### src/rtl/wr_demux_n_pkg.sv
// Shared constants and helpers for the write demultiplexer.
package wr_demux_n_pkg;

   localparam int DROP_CNT_W = 16;

   // Constant-context ceil(log2(value)); clog2(1) is 0.
   function automatic int clog2(input int value);
      int r;
      r = 0;
      for (int i = 0; i < 31; i++) begin
         if ((1 << i) < value) r = i + 1;
      end
      return r;
   endfunction

endpackage

### src/rtl/wr_demux_n.sv
// Routes a valid/ready write stream to NUM_CH channels through one holding register,
// with all-or-nothing broadcast and saturating accounting of out-of-range addresses.
module wr_demux_n
   import wr_demux_n_pkg::*;
#(
   parameter int NUM_CH = 8,
   parameter int DATA_W = 128,
   parameter int ADDR_W = clog2(NUM_CH)
) (
   input  logic                     clk,
   input  logic                     rst_n,
   input  logic                     in_valid,
   output logic                     in_ready,
   input  logic [ADDR_W-1:0]        in_addr,
   input  logic                     in_bcast,
   input  logic [DATA_W-1:0]        in_data,
   input  logic [NUM_CH-1:0]        ch_full,
   output logic [NUM_CH-1:0]        ch_wr_en,
   output logic [NUM_CH*DATA_W-1:0] ch_din,
   output logic [DROP_CNT_W-1:0]    drop_cnt,
   output logic                     drop_pulse
);

   // Handshake: a word moves when in_valid && in_ready at a rising edge; in_ready
   // never looks at in_valid, and the holding register frees and refills in one edge.
   logic              buf_valid;
   logic [DATA_W-1:0] buf_data;
   logic [NUM_CH-1:0] buf_sel;

   logic              drain;
   logic              accept;
   logic              is_drop;
   logic [NUM_CH-1:0] new_sel;

   always_comb begin
      new_sel = '0;
      is_drop = 1'b0;
      if (in_bcast) begin
         new_sel = '1;
      end else if (int'(in_addr) >= NUM_CH) begin
         is_drop = 1'b1;
      end else begin
         for (int i = 0; i < NUM_CH; i++) begin
            new_sel[i] = (int'(in_addr) == i);
         end
      end
   end

   // A broadcast waits until no selected channel is full, so it never writes a subset.
   assign drain    = buf_valid && ((buf_sel & ch_full) == '0);
   assign in_ready = !buf_valid || drain;
   assign accept   = in_valid && in_ready;
   assign ch_wr_en = buf_sel & {NUM_CH{drain}};

   for (genvar g = 0; g < NUM_CH; g++) begin : g_din
      assign ch_din[g*DATA_W +: DATA_W] = (buf_valid && buf_sel[g]) ? buf_data : '0;
   end

   always_ff @(posedge clk or negedge rst_n) begin
      if (!rst_n) begin
         buf_valid  <= 1'b0;
         buf_data   <= '0;
         buf_sel    <= '0;
         drop_cnt   <= '0;
         drop_pulse <= 1'b0;
      end else begin
         drop_pulse <= accept && is_drop;
         if (accept && is_drop && (drop_cnt != '1)) begin
            drop_cnt <= drop_cnt + DROP_CNT_W'(1);
         end
         if (accept && !is_drop) begin
            buf_valid <= 1'b1;
            buf_data  <= in_data;
            buf_sel   <= new_sel;
         end else if (drain) begin
            buf_valid <= 1'b0;
            buf_data  <= '0;
            buf_sel   <= '0;
         end
      end
   end

endmodule

### config.mk
export PLATFORM = ihp-sg13g2
export DESIGN_NAME = wr_demux_n
export DESIGN_NICKNAME = d
export VERILOG_FILES = /design/src/rtl/wr_demux_n_pkg.sv /design/src/rtl/wr_demux_n.sv
export SDC_FILE = /design/constraint.sdc
export NUM_CORES = 1
export LEC_CHECK = 0
export ABC_AREA = 1
export BUFFER_PORTS_ARGS = -buffer_cell sg13g2_buf_2
export CORE_AREA = 20 20 387 390
export DETAILED_ROUTE_END_ITERATION = 10
export DIE_AREA = 0 0 407 410
export PLACE_DENSITY_LB_ADDON = 0.3
export SLEW_MARGIN = 20
export SYNTH_ARGS = -nofsm -noshare
export SYNTH_HDL_FRONTEND = slang
export SYNTH_SLANG_ARGS = --single-unit
### constraint.sdc
create_clock -name clk -period 1.1 [get_ports clk]
set_input_delay 0.22 -clock clk [delete_from_list [all_inputs] [get_ports clk]]
set_output_delay 0.22 -clock clk [all_outputs]
set_load 0.01 [all_outputs]
==> impl_results.md, run 1 <==
- Outcome: finished with violations
- Failing checks: max-fanout violations, negative setup slack
- Dpl cells: around 3.4k
- Clk Latency, worst-skew pair: 0.31 ns
- Clk sinks: 137
- Max_cap viols: 0
- CP peak stage delay: 0.29 ns
- Die Height: 410 µm
- Row count: between 90 and 100
- Critical-path top delay cell: o21ai_1
- # IOs: between 1k and 1.5k
- CTS Buf Count: 49
- Initial antenna violation count: 1
- Highest routed layer: Metal5
- HP Class: input port to register
- RSZ-0062 raised after global routing: yes
- Clock Path Buffers: 3
- Non-Filler Instances: 3483
- Power density cells: 1340 nW/µm²
- Share of the cycle needed by the critical path after routing: 156%
- Mapped Area: around 20000 µm²
- Via Count: 17.9k
- Final Util: between 30% and 40%
- Crit path time final: 1.72 ns
- Final Hold Fails: 0
- Area grow syn2layout: 116%
- Share of the synthesized area in the top cell type: 36.5%
- Starting density of the core: roughly 15%
- Share of cells above drive strength 1: between 50% and 60%
- Synth top area cells: nor2_1 (37%), dfrbpq_1 (33%), nand2_1 (10%), nand3_1 (6.1%), buf_1 (4.8%)
- Delay-heaviest family, CP: buffers and inverters
- Buffers added on ports: between 1k and 1.5k
- F_max: 583 MHz
- Post-Syn Instances: 1928
- Pre-antenna DRT Iters: 5
- Hold path cells: 3
- Seq cells post-synth: 137
- Die Width: ~400 µm
- Max-fanout violation count: 1
- Routed Antenna Nets: 0
- Total GRT Usage: 9.69%
- Cell chosen for the clock root: buf_16
- Synthesized area per cell: 10.6 µm²
- Yosys warns: 1
- N_taps: 0
- Reg2reg start: buf_sel[1]$_DFFE_PN0P_
- Dominant cell type by area after synthesis: nor2_1
- Vias in the first global route: ~18k
- DR WL Metal3: 58300 µm
- Antenna cells: 0
- HPWL Detailed: about 110000 µm
- Max Slew Vio Count: 0
- Part of the Yosys area used for sequential elements: roughly 33%
- Largest net degree at the start of global routing: 17
- Die area: ~170000 µm²
- Worst Hold Slack: 0.0823 ns
- Placer congestion estimate: 0.632
- Worst-path cell chain: inv_4 > o21ai_1 > buf_2 > nor2_2 > buf_1 > nand2_2 > nand2_2 > buf_8 > buf_16 > buf_8
- Sum of routed wire segments on Metal2: 71300 µm
- Initial drt markers: 942
- Worst Path Max Fanout: 3
- Core area: 134000 µm²
- Routed len/inst: about 38 µm
- CTS tree: done
- Post-synthesis cell type count: 18
- P_leak: 6060 nW
- Max IR drop VDD: roughly 0.020 V
- Routed vias/inst: 5.15
- Final wirelength: ~130000 µm
- CTS clock-pin slew for the worst setup and hold paths: 0.02 ns
- Relative slew slack: 79.1%
- Setup WS post-layout: -0.616 ns
- R2R depth: 14
- Commonest cells after routing, fill and taps aside: buf_2 (1222), nor2_1 (684), nor2_2 (344)
- Worst setup path category: register to primary output
- Crit path launch type: register
- Depth of the CTS H-tree: 5
- Final setup fails: 1170
- CP arrival: 1.50 ns
- Buf/Inv on CP: 6
- Crit end category: primary output
- First-pass GRT wire length: approximately 170000 µm
- Clock Skew: approximately 0.012 ns
- Metal4 WL post-DR: approximately 3600 µm
- Nets@finish: 3619
- Grt ovf: 0
- Least-Margin Pin Slew: around 0.52 ns
- Worst R2R Setup Slack: -0.50 ns
- Worst R2R End: buf_data[103]$_DFFE_PN0P_
- Remaining DRCs: 0
- Commonest non-fill, non-tap cell in the layout: buf_2
- Hold EP: buf_data[68]$_DFFE_PN0P_
- Worst hold start: in_data[68]
- CP required: 0.88 ns
- Pre-CTS WS: -0.550 ns
==> cells in the mapped netlist <==
cell type and n:
nor2_1 1026, nand2_1 291, dfrbpq_1 137, nand3_1 137
inv_1 135, buf_1 134, buf_2 21, buf_16 11
o21ai_1 10, buf_8 9, nor2b_1 6, buf_4 2
inv_2 2, nand2_2 2, nor2_2 2, a22oi_1 1
nand2b_1 1, tielo 1
==> state kept, by name, indices dropped and copies added (netlist names) <==
register	cells
buf_sel	8
buf_data	128
buf_valid	1
==> repair_timing <==
action,in CTS,in global routing
setup endpoints to repair,1170,1170
hold buffers,25,1
setup buffers,42,19
gates resized for setup,535,297
hold endpoints to repair,25,1
pin swaps,7,39
==> layer usage <==
layer	track usage, %	vias up
Metal1	-	8932
Metal2	23.8	8562
Metal3	15.7	421
Metal4	0.139	8
Metal5	0	-
==> cells by family after synthesis <==
family | Yosys count | share of synthesized area [%]
other | 1 | 0.0356
buffers and inverters | 314 | 13.0
DFF | 137 | 32.9
AOI/OAI and AO/OA | 11 | 0.498
and+or+nand+nor | 1465 | 53.5
==> where the power goes <==
part / internal, W / switching (W) / total [W]
clock: 0.00647 / 0.00241 / 0.00889
sequential: 0.00967 / 0.000774 / 0.0104
combinational: 0.0199 / 0.0199 / 0.0398
==> how the worst max path moves through the flow <==
stage | cells past startpoint | slack (ns) | startpoint | endpoint
2_1_floorplan | 10 | 0.08 | ch_full[3] | buf_data[63]$_DFFE_PN0P_
3_3_place_gp | 10 | -0.55 | ch_full[1] | ch_wr_en[7]
3_5_place_dp | 10 | -0.55 | ch_full[1] | ch_wr_en[0]
4_1_cts | 10 | -0.64 | buf_sel[1]$_DFFE_PN0P_ | in_ready
5_1_grt | 10 | -0.72 | buf_sel[1]$_DFFE_PN0P_ | in_ready
6_report | 10 | -0.62 | buf_sel[1]$_DFFE_PN0P_ | in_ready
==> cell type report <==
| class | instances | area (µm²) |
|---|---|---|
| tie cells | 17 | 123 |
| fillers | 9132 | 90400 |
| flip-flops and latches | 137 | 6720 |
| repair buffers | 1658 | 21500 |
| clock inverters | 9 | 49.0 |
| clock buffers | 49 | 2220 |
| multi-input cells | 1476 | 12700 |
| inverters | 137 | 753 |
==> through the flow <==
step / power [W] / setup TNS, ns / cell area, µm²
CTS: 0.0551 / -505.02 / 41800
floorplan: 0.0225 / 0 / 20500
finish: 0.0591 / -372.70 / 44000
detailed placement: 0.0392 / -136.13 / 34700
global placement: 0.0394 / -133.38 / 34600
global route: 0.0623 / -558.14 / 44000
==> tightest hold or removal path, cell delays in order <==
cell     delay, ns
buf_2         0.06
nand3_1       0.04
nand2_1       0.04
No activity file was read; power rests on OpenSTA's default activity.
==> run 2, diff against run 1 <==
Settings changed: GPL_TIMING_DRIVEN from default to 0.
==> run 2 against run 1 <==
Effect of this change:
- register-to-register slack got worse by 0.05 ns
- clock skew decreased by 0.0017 ns
- the flow still finishes with violations (max-fanout violations, negative setup slack)
- maximum frequency grew 1.3%
- largest power group unchanged
- clock power is 2% higher
- first-iteration DRC count increased by 18%
- sequential power is essentially flat
- final cell count shrank 1.0%
- die area stayed put
- non-clock buffer count down 40
- count of clock-buffer cells in the layout unchanged
==> impl_results.md, run 2 (same netlist as run 1, synthesis figures left out) <==
- Total GRT Usage: 11.2% (was 9.69%)
- Worst hold start: in_data[113] (was in_data[68])
- Clock Path Buffers: 3 (unchanged)
- F_max: 590 MHz (was 583 MHz)
- Remaining DRCs: 0 (unchanged)
- Routed Antenna Nets: 0 (unchanged)
- Relative slew slack: 80.6% (was 79.1%)
- CP arrival: 1.47 ns (was 1.50 ns)
- HP Class: input port to register (unchanged)
- Setup WS post-layout: -0.595 ns (was -0.616 ns)
- Most Frequent Cell on Critical Path: buf_1
- Share of the cycle needed by the critical path after routing: 154% (was 156%)
- Routed len/inst: 44.2 µm (was 38.2 µm)
- Depth of the CTS H-tree: 5 (unchanged)
- Largest net degree at the start of global routing: 17 (unchanged)
- Highest routed layer: Metal5 (unchanged)
- Cell area after placement: 32500 µm² (was 34700 µm²)
- Critical-path top delay cell: buf_1 (was o21ai_1)
- Outcome: finished with violations (unchanged)
- Commonest non-fill, non-tap cell in the layout: buf_2 (unchanged)
- Commonest cells after routing, fill and taps aside: buf_2 (1219), nor2_1 (890), nand2_1 (273) (was buf_2 (1222), nor2_1 (684), nor2_2 (344))
- Core area: 134000 µm² (unchanged)
- Initial antenna violation count: 4 (was 1)
- Grt ovf: 0 (unchanged)
- Hold EP: buf_data[113]$_DFFE_PN0P_ (was buf_data[68]$_DFFE_PN0P_)
- Failing checks: max-fanout violations, negative setup slack (unchanged)
- Share of cells above drive strength 1: 49.3% (was 58.1%)
- CTS Buf Count: 49 (unchanged)
- P_leak: 6160 nW (was 6060 nW)
- Starting density of the core: 15.2% (unchanged)
- Die Width: 407 µm (unchanged)
- Pre-CTS WS: -1.87 ns (was -0.550 ns)
- Largest Register: buf_data (unchanged)
- R2R depth: 15 (was 14)
- Worst Path Max Fanout: 8 (was 3)
- Initial drt markers: 1108 (was 942)
- Routed vias/inst: 5.40 (was 5.15)
- Vias in the first global route: 17.9k (was 17.6k)
- CP peak stage delay: 0.20 ns (was 0.29 ns)
- Die Height: 410 µm (unchanged)
- Clock Skew: 0.00997 ns (was 0.0117 ns)
- Final Util: 30.8% (was 32.8%)
- Reg2reg start: buf_sel[1]$_DFFE_PN0P_ (unchanged)
- Area grow syn2layout: 103% (was 116%)
- Clk sinks: 137 (unchanged)
- Placer congestion estimate: 0.629 (was 0.632)
- Crit path launch type: register (unchanged)
- Largest register FFs: 128 (unchanged)
- Total Power: 0.0589 W (was 0.0591 W)
- Cell chosen for the clock root: buf_16 (unchanged)
- Max Slew Vio Count: 0 (unchanged)
- Final wirelength: 153000 µm (was 133000 µm)
- Clk Latency, worst-skew pair: 0.31 ns (about the same)
- CTS tree: done (unchanged)
- Row count: 97 (unchanged)
- Pre-antenna DRT Iters: 5 (unchanged)
- Power density cells: 1420 nW/µm² (was 1340 nW/µm²)
- Via Count: 18.6k (was 17.9k)
- Hold path cells: 3 (unchanged)
- DR WL Metal3: 66100 µm (was 58300 µm)
- Final Hold Fails: 0 (unchanged)
- Setup tns final: -502.65 ns (was -372.70 ns)
- CTS clock-pin slew for the worst setup and hold paths: 0.02 ns (about the same)
- Design area: 41400 µm² (was 44000 µm²)
- Worst setup path category: register to primary output (unchanged)
- Final setup fails: 1193 (was 1170)
- HPWL Detailed: 131000 µm (was 111000 µm)
- Worst R2R End: buf_data[12]$_DFFE_PN0P_ (was buf_data[103]$_DFFE_PN0P_)
- N_taps: 0 (unchanged)
- Crit end category: primary output (unchanged)
- # IOs: 1193 (unchanged)
- Nets@finish: 3579 (was 3619)
- RSZ-0062 raised after global routing: yes (unchanged)
- CP required: 0.88 ns (about the same)
- Max_cap viols: 0 (unchanged)
- Sum of routed wire segments on Metal2: 80500 µm (was 71300 µm)
- Largest registers: buf_data (128), buf_sel (8), buf_valid (1) (unchanged)
- Crit path time final: 1.69 ns (was 1.72 ns)
- First-pass GRT wire length: 192000 µm (was 172000 µm)
- Worst-path cell chain: buf_8 > buf_16 > nand2_2 > buf_8 > buf_1 > buf_1 > buf_1 > nor2_1 > buf_2 (was inv_4 > o21ai_1 > buf_2 > nor2_2 > buf_1 > nand2_2 > nand2_2 > buf_8 > buf_16 > buf_8)
- Metal4 WL post-DR: 5720 µm (was 3580 µm)
- Buffers added on ports: 1174 (was 1175)
- Max IR drop VDD: 0.0356 V (was 0.0203 V)
- Worst R2R Setup Slack: -0.55 ns (was -0.50 ns)
- Least-Margin Pin Slew: 0.486 ns (was 0.524 ns)
- Max-fanout violation count: 2 (was 1)
- Die area: 167000 µm² (unchanged)
[run 2: layout make-up]
| cell class | instances | area [µm²] |
|---|---|---|
| Timing Repair Buffer | 1443 | 16400 |
| Multi-Input combinational cell | 1476 | 11600 |
| Sequential cell | 137 | 6720 |
| Antenna cell | 4 | 21.8 |
| Tie cell | 17 | 123 |
| Clock buffer | 49 | 2220 |
| Clock inverter | 9 | 49.0 |
| Inverter | 137 | 753 |
| Fill cell | 9302 | 93100 |
| Buffer | 175 | 3580 |
[run 2: how the worst max path moves through the flow]
stage                                 startpoint                        to  cells after the start
after floorplan                       ch_full[3]  buf_data[63]$_DFFE_PN0P_                     10
after global placement                     rst_n  buf_data[97]$_DFFE_PN0P_                      1
after detailed placement  buf_sel[1]$_DFFE_PN0P_  buf_data[37]$_DFFE_PN0P_                     13
after CTS                 buf_sel[1]$_DFFE_PN0P_                  in_ready                      9
after global routing      buf_sel[1]$_DFFE_PN0P_                  in_ready                      9
final                      buf_valid$_DFFE_PN0P_               ch_din[287]                      9
[run 2: metrics by stage]
step                hold slack, ns  cells
floorplan                    0.270   1944
global placement             0.280   3118
detailed placement           0.282   3300
CTS                      0.0000234   3431
global route               0.00115   3443
finish                      0.0815   3447
[run 2: critical path, delay by kind of cell (launching register included)]
kind / cells / cell delay [ns]
buf+inv: 7 / 0.86
flops: 1 / 0.19
simple gates: 2 / 0.12
[run 2: power breakdown]
group          internal, W  total [W]  switching (W)
registers          0.00965     0.0103       0.000663
logic               0.0188     0.0395         0.0207
clock network      0.00648    0.00907        0.00259
[run 2: repair_timing]
action                                  in CTS  in global routing
pin swaps                                   12                  8
setup buffers                               67                 11
endpoints found under the hold margin       12                  2
endpoints found under the setup margin    1193               1201
gates resized for setup                    652                174
hold buffers                                12                  2
[run 2: routing by layer]
layer   up-vias  track usage (%)
Metal1     8864                -
Metal4       23            0.167
Metal5        -                0
Metal2     9097             27.9
Metal3      636             17.8
